--- src/rtl/morra_score_monitor.sv ---
// Score monitor for the MorraCinese FSMD: tallies rounds, logs them into a
// valid/ready FIFO and cross-checks the declared match winner.
module morra_score_monitor #(
  parameter int DEPTH = 8,
  parameter int CNT_W = 5
) (
  input  logic             clk,
  input  logic             RESET_N,
  input  logic             INIZIO,
  input  logic [1:0]       MANCHE,
  input  logic [1:0]       PARTITA,
  output logic [CNT_W-1:0] VINTE1,
  output logic [CNT_W-1:0] VINTE2,
  output logic [CNT_W-1:0] PAREGGI,
  output logic [CNT_W-1:0] GIOCATE,
  output logic             FINE,
  output logic [1:0]       VINCITORE,
  output logic             LOG_VALID,
  output logic [CNT_W+1:0] LOG_DATA,
  input  logic             LOG_READY,
  output logic             OVERFLOW,
  output logic             ERRORE
);

  localparam int AW = $clog2(DEPTH);
  localparam logic [CNT_W-1:0] CNT_MAX = {CNT_W{1'b1}};

  typedef enum logic [1:0] {
    IDLE   = 2'd0,
    GIOCO  = 2'd1,
    FINE_P = 2'd2
  } state_t;

  state_t           state_q, state_d;
  logic [CNT_W-1:0] v1_q, v1_d, v2_q, v2_d, par_q, par_d, gio_q, gio_d;
  logic             fine_q, fine_d;
  logic [1:0]       vinc_q, vinc_d;
  logic             ovf_q, ovf_d, err_q, err_d;
  logic [AW-1:0]    wr_ptr_q, wr_ptr_d, rd_ptr_q, rd_ptr_d;
  logic [AW:0]      cnt_q, cnt_d;
  logic [CNT_W+1:0] mem_q [DEPTH];
  logic             push_s, pop_s, full_s, wr_en_s;
  logic [CNT_W+1:0] wdata_s;

  function automatic logic [CNT_W-1:0] sat_inc(input logic [CNT_W-1:0] v, input logic en);
    logic [CNT_W-1:0] r;
    if (en && (v != CNT_MAX)) r = v + CNT_W'(1);
    else                      r = v;
    return r;
  endfunction

  function automatic logic winner_mismatch(input logic [1:0] res,
                                           input logic [CNT_W-1:0] a,
                                           input logic [CNT_W-1:0] b);
    logic r;
    case (res)
      2'b01:   r = !(a > b);
      2'b10:   r = !(b > a);
      2'b11:   r = (a != b);
      default: r = 1'b0;
    endcase
    return r;
  endfunction

  // Next-state, tally, error and FIFO-pointer logic.
  always_comb begin
    state_d  = state_q;
    v1_d     = v1_q;
    v2_d     = v2_q;
    par_d    = par_q;
    gio_d    = gio_q;
    fine_d   = 1'b0;
    vinc_d   = vinc_q;
    ovf_d    = ovf_q;
    err_d    = err_q;
    wr_ptr_d = wr_ptr_q;
    rd_ptr_d = rd_ptr_q;
    cnt_d    = cnt_q;
    push_s   = 1'b0;
    wr_en_s  = 1'b0;
    full_s   = (cnt_q == (AW+1)'(DEPTH));
    pop_s    = (cnt_q != '0) && LOG_READY;
    wdata_s  = '0;

    if (INIZIO) begin
      state_d  = GIOCO;
      v1_d     = '0;
      v2_d     = '0;
      par_d    = '0;
      gio_d    = '0;
      vinc_d   = 2'b00;
      ovf_d    = 1'b0;
      err_d    = 1'b0;
      wr_ptr_d = '0;
      rd_ptr_d = '0;
      cnt_d    = '0;
    end else begin
      case (state_q)
        GIOCO: begin
          if (MANCHE != 2'b00) begin
            v1_d   = sat_inc(v1_q,  MANCHE == 2'b01);
            v2_d   = sat_inc(v2_q,  MANCHE == 2'b10);
            par_d  = sat_inc(par_q, MANCHE == 2'b11);
            gio_d  = sat_inc(gio_q, 1'b1);
            push_s = 1'b1;
          end else begin
            push_s = 1'b0;
          end
          // The winner is judged against tallies that already include this round.
          if (PARTITA != 2'b00) begin
            vinc_d  = PARTITA;
            fine_d  = 1'b1;
            state_d = FINE_P;
            if (winner_mismatch(PARTITA, v1_d, v2_d)) err_d = 1'b1;
            else                                      err_d = err_q;
          end else begin
            state_d = GIOCO;
          end
        end
        IDLE, FINE_P: begin
          if ((MANCHE != 2'b00) || (PARTITA != 2'b00)) err_d = 1'b1;
          else                                         err_d = err_q;
        end
        default: state_d = IDLE;
      endcase

      if ((v1_d == CNT_MAX) || (v2_d == CNT_MAX) || (par_d == CNT_MAX) || (gio_d == CNT_MAX))
        err_d = 1'b1;
      else
        ovf_d = ovf_q;

      wdata_s = {gio_d, MANCHE};
      wr_en_s = push_s && (!full_s || pop_s);
      if (push_s && full_s && !pop_s) ovf_d = 1'b1;
      else                            fine_d = fine_d;

      if (wr_en_s) wr_ptr_d = wr_ptr_q + AW'(1);
      else         wr_ptr_d = wr_ptr_q;
      if (pop_s)   rd_ptr_d = rd_ptr_q + AW'(1);
      else         rd_ptr_d = rd_ptr_q;

      case ({wr_en_s, pop_s})
        2'b10:   cnt_d = cnt_q + (AW+1)'(1);
        2'b01:   cnt_d = cnt_q - (AW+1)'(1);
        default: cnt_d = cnt_q;
      endcase
    end
  end

  // State and status registers with synchronous active-low reset.
  always_ff @(posedge clk) begin
    if (!RESET_N) begin
      state_q  <= IDLE;
      v1_q     <= '0;
      v2_q     <= '0;
      par_q    <= '0;
      gio_q    <= '0;
      fine_q   <= 1'b0;
      vinc_q   <= 2'b00;
      ovf_q    <= 1'b0;
      err_q    <= 1'b0;
      wr_ptr_q <= '0;
      rd_ptr_q <= '0;
      cnt_q    <= '0;
    end else begin
      state_q  <= state_d;
      v1_q     <= v1_d;
      v2_q     <= v2_d;
      par_q    <= par_d;
      gio_q    <= gio_d;
      fine_q   <= fine_d;
      vinc_q   <= vinc_d;
      ovf_q    <= ovf_d;
      err_q    <= err_d;
      wr_ptr_q <= wr_ptr_d;
      rd_ptr_q <= rd_ptr_d;
      cnt_q    <= cnt_d;
    end
  end

  // Log storage; contents are only observed through a non-empty head.
  always_ff @(posedge clk) begin
    if (RESET_N && wr_en_s) mem_q[wr_ptr_q] <= wdata_s;
  end

  assign VINTE1    = v1_q;
  assign VINTE2    = v2_q;
  assign PAREGGI   = par_q;
  assign GIOCATE   = gio_q;
  assign FINE      = fine_q;
  assign VINCITORE = vinc_q;
  assign OVERFLOW  = ovf_q;
  assign ERRORE    = err_q;
  assign LOG_VALID = (cnt_q != '0);
  assign LOG_DATA  = LOG_VALID ? mem_q[rd_ptr_q] : '0;

endmodule

--- config.mk ---
export PLATFORM = asap7
export DESIGN_NAME = morra_score_monitor
export DESIGN_NICKNAME = d
export VERILOG_FILES = /design/src/rtl/morra_score_monitor.sv
export SDC_FILE = /design/constraint.sdc
export NUM_CORES = 1
export LEC_CHECK = 0
export BUFFER_PORTS_ARGS = -buffer_cell BUFx3_ASAP7_75t_R
export CAP_MARGIN = 10
export CORE_MARGIN = 1.2
export CORE_UTILIZATION = 55
export CORNER = BC
export CTS_BUF_LIST = BUFx16f_ASAP7_75t_R
export DETAILED_ROUTE_END_ITERATION = 7
export GPL_ROUTABILITY_DRIVEN = 0
export MAX_ROUTING_LAYER = M5
export PLACE_DENSITY = 0.81
export SYNTH_ARGS = -nofsm -noshare
export SYNTH_HDL_FRONTEND = slang
export SYNTH_SLANG_ARGS = --single-unit
--- constraint.sdc ---
# times in ps, capacitances in fF
create_clock -name clk -period 645 [get_ports clk]
set_clock_uncertainty 5 [all_clocks]
set_input_delay 64.5 -clock clk [delete_from_list [all_inputs] [get_ports clk]]
set_output_delay 64.5 -clock clk [all_outputs]
set_load 3 [all_outputs]
==> results of run 1 <==
[worst reg2reg max path: stages (launching register included)]
cell	delay (ps)
DFFHQNx1_ASAP7_75t_R	45
INVx1_ASAP7_75t_R	19
NAND2x1_ASAP7_75t_R	30
AO21x1_ASAP7_75t_R	47
AO21x1_ASAP7_75t_R	37
OR3x1_ASAP7_75t_R	31
OR3x1_ASAP7_75t_R	55
NAND2x1_ASAP7_75t_R	23
OA21x2_ASAP7_75t_R	18
[routing by layer]
layer,GRT usage,share of wire,wire length [um]
M6,-,0,0
M7,-,0,0
M4,0.0288,0.092,124
M3,0.173,0.49,656
M2,0.198,0.40,543
M5,0.0201,0.018,24
[metrics by stage]
stage	cells	hold slack [ps]	util
after floorplan	590	38.7	-
after global placement	684	39.9	0.589
after detailed placement	684	39.7	0.589
after CTS	700	34.6	0.619
after global routing	700	35.4	0.619
final	700	36.7	0.619
[synth_stat cells]
master | number | area [um2]
OAI22x1_ASAP7_75t_R | 2 | 0.292
AND4x1_ASAP7_75t_R | 7 | 0.714
AOI21x1_ASAP7_75t_R | 3 | 0.350
AND5x1_ASAP7_75t_R | 2 | 0.233
OR4x1_ASAP7_75t_R | 12 | 1.22
INVx1_ASAP7_75t_R | 69 | 3.02
OA21x2_ASAP7_75t_R | 61 | 6.23
OR4x2_ASAP7_75t_R | 1 | 0.117
BUFx2_ASAP7_75t_R | 27 | 1.97
AND3x1_ASAP7_75t_R | 19 | 1.66
NAND2x1_ASAP7_75t_R | 102 | 8.92
AOI211x1_ASAP7_75t_R | 2 | 0.350
AO211x2_ASAP7_75t_R | 1 | 0.233
FAx1_ASAP7_75t_R | 1 | 0.204
OR3x1_ASAP7_75t_R | 40 | 3.50
INVx3_ASAP7_75t_R | 1 | 0.0729
AO221x1_ASAP7_75t_R | 1 | 0.146
AND2x2_ASAP7_75t_R | 26 | 2.27
OAI21x1_ASAP7_75t_R | 6 | 0.700
AO21x1_ASAP7_75t_R | 20 | 1.75
AO31x2_ASAP7_75t_R | 1 | 0.233
OR2x2_ASAP7_75t_R | 14 | 1.22
NOR2x1_ASAP7_75t_R | 12 | 1.05
DFFHQNx1_ASAP7_75t_R | 96 | 28.0
OA211x2_ASAP7_75t_R | 42 | 4.90
MAJx2_ASAP7_75t_R | 2 | 0.262
XOR2x2_ASAP7_75t_R | 5 | 0.802
AO22x1_ASAP7_75t_R | 1 | 0.131
XNOR2x2_ASAP7_75t_R | 4 | 0.642
OA31x2_ASAP7_75t_R | 3 | 0.656
NOR3x1_ASAP7_75t_R | 3 | 0.481
BUFx3_ASAP7_75t_R | 4 | 0.350
[report_power, final]
| part | switching, uW | internal (uW) | leakage (uW) | total (uW) |
|---|---|---|---|---|
| registers | 12.6 | 245 | 0.0142 | 258 |
| logic | 36.4 | 47.2 | 0.0365 | 83.6 |
| clock network | 98.3 | 146 | 0.00364 | 245 |
| total | 147 | 439 | 0.0544 | 586 |
[flip-flops by register name, indices dropped and copies added (netlist names), named ones only]
register,count
mem_q,56
GIOCATE,5
PAREGGI,5
VINTE1,5
VINTE2,5
cnt_q,4
rd_ptr_q,3
wr_ptr_q,3
VINCITORE,2
state_q,2
ERRORE,1
FINE,1
OVERFLOW,1
[cell type report]
type                            count  share of cell area
Clock buffer                       10              0.0399
Timing Repair Buffer               41              0.0446
Clock inverter                      6             0.00907
Sequential cell                    96               0.348
Multi-Input combinational cell    393               0.489
Inverter                           70              0.0385
Tap cell                           84              0.0305
[final timing paths]
check / cells past startpoint / to / slack, ps
setup / recovery: 8 / mem_q[2][4] / 325
hold / removal: 2 / state_q[0] / 37
setup reg to reg: 8 / mem_q[2][4] / 325
hold reg to reg: 2 / mem_q[7][5] / 41
[logic make-up (layout without fill, tap and decap cells)]
| family | Yosys count | in the layout |
|---|---|---|
| adder cells (fa/ha/maj) | 3 | 3 |
| XOR/XNOR | 9 | 9 |
| flip-flops | 96 | 96 |
| AND/OR/NAND/NOR | 238 | 238 |
| buffers and inverters | 101 | 127 |
| AO/OA/AOI/OAI | 143 | 143 |
==> reports/summary.json, run 1 <==
{
  "global_routing": {
    "grt-ovfl-total": 0,
    "globalRouteTotalUtil": 0.113,
    "grt_pass1_vias": 4658,
    "grt_max_degree": 57,
    "grt_pass1_wl_mm": 2.18
  },
  "synthesis": {
    "postSynthNetCount": 599,
    "synth_compound_gate_area_share": 0.220,
    "largest_family_of_logic_cells_by_synthesized_area": "simple AND/OR/NAND/NOR gates",
    "postSynthRegisterBits": 96,
    "number_of_warnings_issued_by_yosys": 1,
    "synthXorXnorAreaFrac": 0.0199,
    "synth_fa_ha_area_frac": 0.00642,
    "synthesis.area_per_instance_um2": 0.123,
    "unique_masters_post_synth": 32,
    "syn_inst": 590,
    "seq_area_frac_synth": 0.385,
    "post_synth_instance_area_um2": 72.7,
    "yosys.area_share.simple": 0.294
  },
  "clock_tree": {
    "cts.sinks": 96,
    "clk_pin_slew_ps": 11,
    "cts.repair.resized": 0,
    "cts_setup_buffers": 0,
    "cts-root-to-sink-buffers": 2,
    "postCtsHoldBufs": 0,
    "cts_tree": "done",
    "clkLatencyLatePin_ps": 39,
    "numCtsBuffers": 9,
    "master_cell_of_the_clock_root_buffer": "BUFx16f_ASAP7_75t_R",
    "ctsHtreeMaxLevel": 3
  },
  "finish": {
    "final_layout_size_suffix_gt1_frac": 0.352,
    "area.sequential_um2": 28.0,
    "layout_commonest_cell": "NAND2x1_ASAP7_75t_R",
    "commonest_cells_after_routing_fill_and_taps_aside": "102 x NAND2x1_ASAP7_75t_R, 96 x DFFHQNx1_ASAP7_75t_R, 70 x INVx1_ASAP7_75t_R",
    "fin_area_um2": 80.3,
    "multi_input_comb_area_um2": 39.3,
    "num-nets-final": 620,
    "final.fill_count": 646,
    "n_antenna_cell": 0,
    "area_growth_syn_to_layout_pct": 10.5
  },
  "setup_path": {
    "timing_worst_setup_path_type": "flop to flop",
    "timing.critical_path.arrival_ps": 344,
    "worstSetupStartpoint": "state_q[0]",
    "reg2reg_from": "state_q[0]",
    "sort_of_element_at_the_end_of_the_critical_path": "flop",
    "crit_path_max_incr_delay_ps": 55,
    "required_ps": 669,
    "critPathBufInv": 1,
    "worst_setup_path_start_kind": "flop",
    "critPathTopFamily": "simple AND/OR/NAND/NOR gates",
    "crit_path_max_fanout": 14,
    "path_cells": "INVx1 -> NAND2x1 -> AO21x1 -> AO21x1 -> OR3x1 -> OR3x1 -> NAND2x1 -> OA21x2",
    "crit_slowest_cell": "OR3x1_ASAP7_75t_R"
  },
  "floorplanning": {
    "rows": 42,
    "design.core.area_um2": 130,
    "dieHeight_um": 13.9,
    "pin_count": 41,
    "die_x_um": 13.9,
    "floorplan.initialDensity": 0.560,
    "dieArea_um2": 193
  },
  "route": {
    "ant_nets": 0,
    "router_iterations_before_antenna_repair": 3,
    "routed_wire_length_per_instance_um": 1.93,
    "first_iter_violations": 107,
    "vias_per_cell": 7.28,
    "drt_wl_total_mm": 1.35,
    "vias": 5098,
    "drt_drc_violations_left": 0
  },
  "placed_design": {
    "dp_slack_ps": 304,
    "port_buffers": 40,
    "post_dp_cell_area_um2": 76.4,
    "detailedPlacementHpwl_um": 946
  },
  "timing": {
    "timing.final.max_slew_violations": 0,
    "min_period_over_period": 0.496,
    "max_clock_freq_ghz": 3.12,
    "finalSetupViolCount": 0,
    "rsz0062_at_grt": "no",
    "timing.slew.headroom": 0.541,
    "setup_total_neg_slack_ps": 0,
    "max_slew.worst_pin.slew_ps": 147,
    "period_minus_slack_ps": 320,
    "hold_violations": 0,
    "post-route-worst-setup-slack_ps": 325
  },
  "hold_path": {
    "hp-class": "input port to flop",
    "min-delay-start": "RESET_N"
  },
  "pwr": {
    "p_leak_uw": 0.0544,
    "total_power_uw": 586,
    "power_density_mw_per_mm2": 7300,
    "max-vdd-ir-drop_v": 0.00241
  },
  "status": {
    "run_status": "finished clean"
  },
  "flow_run": {
    "maxCapViolations": 0
  }
}
Power figures use the tool's default switching activity.
==> run 2, diff against run 1 <==
clock period = 320 ps   (was 645 ps; I/O delays follow)
==> run 2 against run 1 <==
Against the previous run: final cell count is 0.29% higher; via count shrank 0.57%; hold slack got worse by 31 ps.
==> reports/summary.json, run 2 (synthesis results as in run 1) <==
{
  "status": {
    "run_status": "finished clean"
  },
  "route": {
    "vias_per_cell": {"value": 7.22, "change": "-0.85%"},
    "drt_drc_violations_left": {"value": 0, "change": "unchanged"},
    "routed_wire_length_per_instance": {"value": 1.94, "unit": "um", "change": "+0.53%"},
    "router_iterations_before_antenna_repair": {"value": 4, "change": "+1"},
    "ant_nets": {"value": 0, "change": "unchanged"},
    "first_iter_violations": {"value": 106, "change": "-0.93%"},
    "vias": {"value": 5069, "change": "-0.57%"},
    "drt_wl_total": {"value": 1.36, "unit": "mm", "change": "+0.82%"}
  },
  "setup_path": {
    "path_cells": "NOR3x1 -> OR4x1 -> OA211x2 -> OR4x1 -> OR4x1 -> OA211x2 -> AO221x1 -> OAI22x1",
    "timing.rr.end": "ERRORE",
    "sort_of_element_at_the_end_of_the_critical_path": "flop",
    "crit_path_max_fanout": {"value": 6, "change": "-8"},
    "critPathBufInv": {"value": 0, "change": "-1"},
    "crit_slowest_cell": "DFFHQNx1_ASAP7_75t_R",
    "worstSetupStartpoint": "VINTE1[4]",
    "rrSetupSlack": {"value": 28, "unit": "ps", "change": "-297 ps"},
    "timing.critical_path.arrival": {"value": 311, "unit": "ps", "change": "-32 ps"},
    "worst_setup_path_start_kind": "flop",
    "critPathTopFamily": "simple AND/OR/NAND/NOR gates",
    "required": {"value": 339, "unit": "ps", "change": "-330 ps"},
    "worst_path_most_repeated_cell": "OR4x1_ASAP7_75t_R",
    "reg2reg_from": "VINTE1[4]",
    "timing_worst_setup_path_type": "flop to flop",
    "r2r_cells": {"value": 8, "change": "unchanged"},
    "crit_path_max_incr_delay": {"value": 53, "unit": "ps", "change": "about the same"}
  },
  "flow_run": {
    "maxCapViolations": {"value": 0, "change": "unchanged"}
  },
  "clock_tree": {
    "ctsHtreeMaxLevel": {"value": 3, "change": "unchanged"},
    "master_cell_of_the_clock_root_buffer": "BUFx16f_ASAP7_75t_R",
    "cts.sinks": {"value": 96, "change": "unchanged"},
    "cts_setup_buffers": {"value": 0, "change": "unchanged"},
    "clk_pin_slew": {"value": 10, "unit": "ps", "change": "about the same"},
    "cts-root-to-sink-buffers": {"value": 2, "change": "unchanged"},
    "postCtsHoldBufs": {"value": 0, "change": "unchanged"},
    "numCtsBuffers": {"value": 9, "change": "unchanged"},
    "cts_tree": "done",
    "cts.repair.resized": {"value": 0, "change": "unchanged"},
    "clkLatencyLatePin": {"value": 39, "unit": "ps", "change": "about the same"}
  },
  "finish": {
    "n_antenna_cell": {"value": 0, "change": "unchanged"},
    "max_reg_flops": {"value": 56, "change": "unchanged"},
    "largest-register": "mem_q",
    "fin_area": {"value": 80.6, "unit": "um2", "change": "+0.33%"},
    "num-nets-final": {"value": 622, "change": "+0.32%"},
    "commonest_cells_after_routing_fill_and_taps_aside": "102 x NAND2x1_ASAP7_75t_R, 96 x DFFHQNx1_ASAP7_75t_R, 69 x INVx1_ASAP7_75t_R",
    "area.sequential": {"value": 28.0, "unit": "um2", "change": "unchanged"},
    "area_growth_syn_to_layout_pct": 10.9,
    "final_layout_size_suffix_gt1_frac": {"value": 0.356, "change": "+0.00371"},
    "multi_input_comb_area": {"value": 39.3, "unit": "um2", "change": "unchanged"},
    "final.fill_count": {"value": 667, "change": "+3.3%"},
    "layout_commonest_cell": "NAND2x1_ASAP7_75t_R"
  },
  "timing": {
    "setup_total_neg_slack": {"value": 0, "unit": "ps", "change": "unchanged"},
    "hold_violations": {"value": 0, "change": "unchanged"},
    "max_slew.worst_pin.slew": {"value": 99.8, "unit": "ps", "change": "-47.2 ps"},
    "min_period_over_period": {"value": 0.914, "change": "+0.418"},
    "period_minus_slack": {"value": 292, "unit": "ps", "change": "-27.6 ps"},
    "finalSetupViolCount": {"value": 0, "change": "unchanged"},
    "timing.slew.headroom": {"value": 0.688, "change": "+0.148"},
    "max_clock_freq": {"value": 3.42, "unit": "GHz", "change": "+9.4%"},
    "timing.final.max_slew_violations": {"value": 0, "change": "unchanged"},
    "rsz0062_at_grt": "no"
  },
  "global_routing": {
    "grt_pass1_vias": {"value": 4578, "change": "-1.7%"},
    "grt-ovfl-total": {"value": 0, "change": "unchanged"},
    "grt_max_degree": {"value": 57, "change": "unchanged"},
    "globalRouteTotalUtil": {"value": 0.112, "change": "-0.000689"},
    "grt_pass1_wl": {"value": 2.17, "unit": "mm", "change": "-0.60%"}
  },
  "floorplanning": {
    "rows": {"value": 42, "change": "unchanged"},
    "pin_count": {"value": 41, "change": "unchanged"},
    "floorplan.initialDensity": {"value": 0.560, "change": "unchanged"},
    "dieArea": {"value": 193, "unit": "um2", "change": "unchanged"},
    "dieHeight": {"value": 13.9, "unit": "um", "change": "unchanged"},
    "design.core.area": {"value": 130, "unit": "um2", "change": "unchanged"},
    "die_x": {"value": 13.9, "unit": "um", "change": "unchanged"}
  },
  "hold_path": {
    "hold_path_depth": {"value": 2, "change": "unchanged"},
    "hp-class": "input port to flop",
    "min-delay-start": "INIZIO",
    "timing.hold.worst_endpoint": "state_q[0]"
  },
  "pwr": {
    "p_leak": {"value": 0.0545, "unit": "uW", "change": "+0.28%"},
    "power_density": {"value": 14400, "unit": "mW/mm2", "change": "+98%"},
    "total_power": {"value": 1160, "unit": "uW", "change": "+99%"},
    "max-vdd-ir-drop": {"value": 0.00477, "unit": "V", "change": "+98%"}
  },
  "placed_design": {
    "detailedPlacementHpwl": {"value": 940, "unit": "um", "change": "-0.62%"},
    "port_buffers": {"value": 40, "change": "unchanged"},
    "post_dp_cell_area": {"value": 76.6, "unit": "um2", "change": "+0.31%"}
  }
}
[run 2: power by group]
part | internal (uW) | switching [uW] | total [uW]
sequential | 494 | 25.0 | 519
clock | 271 | 204 | 475
combinational | 95.9 | 74.1 | 170
total | 861 | 303 | 1160
[run 2: cell type report]
cell class,instances,area share
Sequential cell,96,0.347
Clock inverter,7,0.0134
Tap cell,84,0.0304
Timing Repair Buffer,43,0.0474
Multi-Input combinational cell,393,0.487
Inverter,70,0.0384
Clock buffer,9,0.0358
[run 2: how the worst max path moves through the flow]
stage	to	slack [ps]	depth (start not counted)
floorplan	ERRORE	44	8
global placement	ERRORE	40	8
detailed placement	ERRORE	34	8
CTS	ERRORE	28	8
global route	ERRORE	22	8
finish	ERRORE	28	8
[run 2: metal layers]
metal / wire [um] / vias to the layer above / global-route usage
M1: - / 2023 / -
M2: 574 / 2756 / 0.211
M3: 647 / 261 / 0.164
M4: 110 / 29 / 0.0202
M5: 26 / 0 / 0.0241
M6: 0 / 0 / -
M7: 0 / - / -
[run 2: worst reg2reg max path: stages (launching register included)]
cell and delay (ps):
DFFHQNx1_ASAP7_75t_R 53, NOR3x1_ASAP7_75t_R 27, OR4x1_ASAP7_75t_R 39, OA211x2_ASAP7_75t_R 31, OR4x1_ASAP7_75t_R 32, OR4x1_ASAP7_75t_R 27, OA211x2_ASAP7_75t_R 30, AO221x1_ASAP7_75t_R 26
OAI22x1_ASAP7_75t_R 10
[run 2: per-stage QoR]
stage / util / cells / hold WS, ps / setup slack [ps]
after detailed placement: 0.590 / 686 / 39.7 / 34.4
after floorplan: - / 590 / 27.0 / 44.3
final: 0.621 / 702 / 5.73 / 27.6
after global routing: 0.621 / 702 / 3.91 / 22.4
after CTS: 0.621 / 702 / 3.32 / 28.3
after global placement: 0.590 / 686 / 39.9 / 40.1
==> run 3, diff against run 2 <==
CTS_BUF_LIST = BUFx4_ASAP7_75t_R BUFx8_ASAP7_75t_R   (was BUFx16f_ASAP7_75t_R)
==> run 3 against run 2 <==
Against the previous run: critical path depth down 3; via count up 1.1%; die area unchanged; largest power group unchanged; fmax down 3.8%; final area down 2.1%.
==> reports/summary.json, run 3 (synthesis results as in run 1) <==
{
  "status": {
    "run_status": "finished clean"
  },
  "clock_tree": {
    "numCtsBuffers": {"value": 9, "change": "unchanged"},
    "clkLatencyLatePin": {"value": 50, "unit": "ps", "change": "+11 ps"},
    "clk_pin_slew": {"value": 23, "unit": "ps", "change": "+13 ps"},
    "cts.repair.resized": {"value": 0, "change": "unchanged"},
    "cts-root-to-sink-buffers": {"value": 2, "change": "unchanged"},
    "ctsHtreeMaxLevel": {"value": 3, "change": "unchanged"},
    "cts.sinks": {"value": 96, "change": "unchanged"},
    "master_cell_of_the_clock_root_buffer": "BUFx4_ASAP7_75t_R",
    "cts_tree": "done"
  },
  "finish": {
    "commonest_cells_after_routing_fill_and_taps_aside": "102 x NAND2x1_ASAP7_75t_R, 96 x DFFHQNx1_ASAP7_75t_R, 69 x INVx1_ASAP7_75t_R",
    "num-nets-final": {"value": 626, "change": "+0.64%"},
    "area_growth_syn_to_layout_pct": 8.59,
    "final_layout_size_suffix_gt1_frac": {"value": 0.360, "change": "+0.00414"},
    "max_reg_flops": {"value": 56, "change": "unchanged"},
    "n_antenna_cell": {"value": 0, "change": "unchanged"},
    "final.fill_count": {"value": 669, "change": "+0.30%"},
    "layout_commonest_cell": "NAND2x1_ASAP7_75t_R",
    "largest-register": "mem_q",
    "stdcell_count": {"value": 706, "change": "+0.57%"}
  },
  "route": {
    "top_signal_layer_used": "M5",
    "first_iter_violations": {"value": 107, "change": "+0.94%"},
    "ant_nets": {"value": 0, "change": "unchanged"},
    "vias": {"value": 5125, "change": "+1.1%"},
    "routed_wire_length_per_instance": {"value": 1.90, "unit": "um", "change": "-2.0%"},
    "wl_m2": {"value": 565, "unit": "um", "change": "-1.6%"},
    "wl_m3": {"value": 634, "unit": "um", "change": "-2.0%"},
    "m4WireLength": {"value": 115, "unit": "um", "change": "+4.5%"},
    "drt_wl_total": {"value": 1.34, "unit": "mm", "change": "-1.4%"},
    "drt_drc_violations_left": {"value": 0, "change": "unchanged"},
    "vias_per_cell": {"value": 7.26, "change": "+0.53%"},
    "router_iterations_before_antenna_repair": {"value": 4, "change": "unchanged"}
  },
  "setup_path": {
    "path_cells": "INVx1 -> OA211x2 -> OR3x1 -> AND3x1 -> BUFx3",
    "required": {"value": 283, "unit": "ps", "change": "-56 ps"},
    "sort_of_element_at_the_end_of_the_critical_path": "output port",
    "r2r_cells": {"value": 8, "change": "unchanged"},
    "worst_setup_path_start_kind": "flop",
    "timing_worst_setup_path_type": "flop to output port",
    "crit_slowest_cell": "DFFHQNx1_ASAP7_75t_R",
    "crit_path_max_incr_delay": {"value": 70, "unit": "ps", "change": "+17 ps"},
    "timing.critical_path.arrival": {"value": 267, "unit": "ps", "change": "-45 ps"},
    "crit_path_max_fanout": {"value": 15, "change": "+9"}
  },
  "pwr": {
    "p_leak": {"value": 0.0525, "unit": "uW", "change": "-3.8%"},
    "power_density": {"value": 11900, "unit": "mW/mm2", "change": "-17%"},
    "sw_ratio": {"value": 0.289, "change": "+0.0286"},
    "pwr-share-seq": {"value": 0.545, "change": "+0.099"},
    "switchingPower": {"value": 272, "unit": "uW", "change": "-10%"},
    "internal_power_contribution": {"value": 670, "unit": "uW", "change": "-22%"},
    "power.combinational.fraction": {"value": 0.181, "change": "+0.035"},
    "max-vdd-ir-drop": {"value": 0.00343, "unit": "V", "change": "-28%"},
    "clock_power_share": {"value": 0.273, "change": "-0.135"}
  },
  "timing": {
    "period_minus_slack": {"value": 304, "unit": "ps", "change": "+11.4 ps"},
    "finalSetupViolCount": {"value": 0, "change": "unchanged"},
    "timing.final.max_slew_violations": {"value": 0, "change": "unchanged"},
    "min_period_over_period": {"value": 0.949, "change": "+0.0357"},
    "max_clock_freq": {"value": 3.29, "unit": "GHz", "change": "-3.8%"},
    "final.hold.worst_slack": {"value": 3.24, "unit": "ps", "change": "-2.49 ps"},
    "setup_total_neg_slack": {"value": 0, "unit": "ps", "change": "unchanged"},
    "max_slew.worst_pin.slew": {"value": 97.9, "unit": "ps", "change": "-1.84 ps"},
    "rsz0062_at_grt": "no",
    "hold_violations": {"value": 0, "change": "unchanged"},
    "timing.slew.headroom": {"value": 0.694, "change": "+0.00576"}
  },
  "global_routing": {
    "grt_pass1_wl": {"value": 2.15, "unit": "mm", "change": "-0.78%"},
    "grt_pass1_vias": {"value": 4564, "change": "-0.31%"},
    "globalRouteTotalUtil": {"value": 0.111, "change": "-0.000470"},
    "grt-ovfl-total": {"value": 0, "change": "unchanged"},
    "grt_max_degree": {"value": 57, "change": "unchanged"}
  },
  "floorplanning": {
    "floorplan.initialDensity": {"value": 0.560, "change": "unchanged"},
    "design.core.area": {"value": 130, "unit": "um2", "change": "unchanged"},
    "dieArea": {"value": 193, "unit": "um2", "change": "unchanged"},
    "dieHeight": {"value": 13.9, "unit": "um", "change": "unchanged"},
    "rows": {"value": 42, "change": "unchanged"},
    "pin_count": {"value": 41, "change": "unchanged"},
    "die_x": {"value": 13.9, "unit": "um", "change": "unchanged"}
  },
  "hold_path": {
    "hold_path_depth": {"value": 3, "change": "+1"},
    "hp-class": "input port to flop"
  },
  "flow_run": {
    "maxCapViolations": {"value": 0, "change": "unchanged"}
  },
  "placed_design": {
    "detailedPlacementHpwl": {"value": 940, "unit": "um", "change": "unchanged"},
    "numPlacedInstances": {"value": 686, "change": "unchanged"},
    "port_buffers": {"value": 40, "change": "unchanged"}
  }
}
run 3: cell count changes in the layout (fill, tap and decap cells not counted):
cell / previous run / this run
BUFx16f_ASAP7_75t_R: 9 / 0
BUFx4_ASAP7_75t_R: 0 / 9
BUFx2_ASAP7_75t_R: 0 / 4
run 3: area by class of cell:
cell class                      instances  area (um2)  area share
Multi-Input combinational cell        393        39.3       0.498
Timing Repair Buffer                   47        4.11      0.0521
Tap cell                               84        2.45      0.0310
Sequential cell                        96        28.0       0.355
Clock buffer                            9       0.919      0.0116
Clock inverter                          7        1.08      0.0137
Inverter                               70        3.09      0.0392
run 3: metrics by stage:
step | utilization | setup slack [ps] | cell area, um2 | power (uW)
2_1_floorplan | - | 44.3 | 72.7 | 676
3_3_place_gp | 0.590 | 40.1 | 76.6 | 699
3_5_place_dp | 0.590 | 34.4 | 76.6 | 701
4_1_cts | 0.608 | 19.8 | 78.9 | 944
5_1_grt | 0.608 | 7.58 | 78.9 | 968
6_report | 0.608 | 16.2 | 78.9 | 943
run 3: repair_timing:
item	4_1_cts	5_1_grt
hold buffers	4	0
endpoints found under the hold margin	8	0
setup buffers	0	0
run 3: path summary, 6_finish.rpt:
kind,slack (ps),end,startpoint
worst max-delay path,16,LOG_DATA[5],flop
worst min-delay path,3,state_q[0],INIZIO
worst max register to register,25,ERRORE,VINTE1[4]
worst min register to register,41,mem_q[7][3],mem_q[7][3]
run 3: worst max-delay path: cells and delay by family (launching register included):
kind	cells	cell delay, ps
DFF	1	70
AOI/OAI and AO/OA	1	44
and+or+nand+nor	2	36
buffers and inverters	2	63
run 3: per-layer routing:
| layer | track usage | vias to the layer above |
|---|---|---|
| M1 | - | 2031 |
| M2 | 0.211 | 2784 |
| M3 | 0.160 | 278 |
| M4 | 0.0229 | 32 |
| M5 | 0.0241 | 0 |
| M6 | - | 0 |
| M7 | - | - |
run 3: power by group through the flow:
stage	sequential [uW]	combinational (uW)	clock, uW
after floorplan	530	146	0
after global placement	532	167	0
after detailed placement	532	169	0
after CTS	514	171	260
after global routing	516	178	274
final	514	171	258
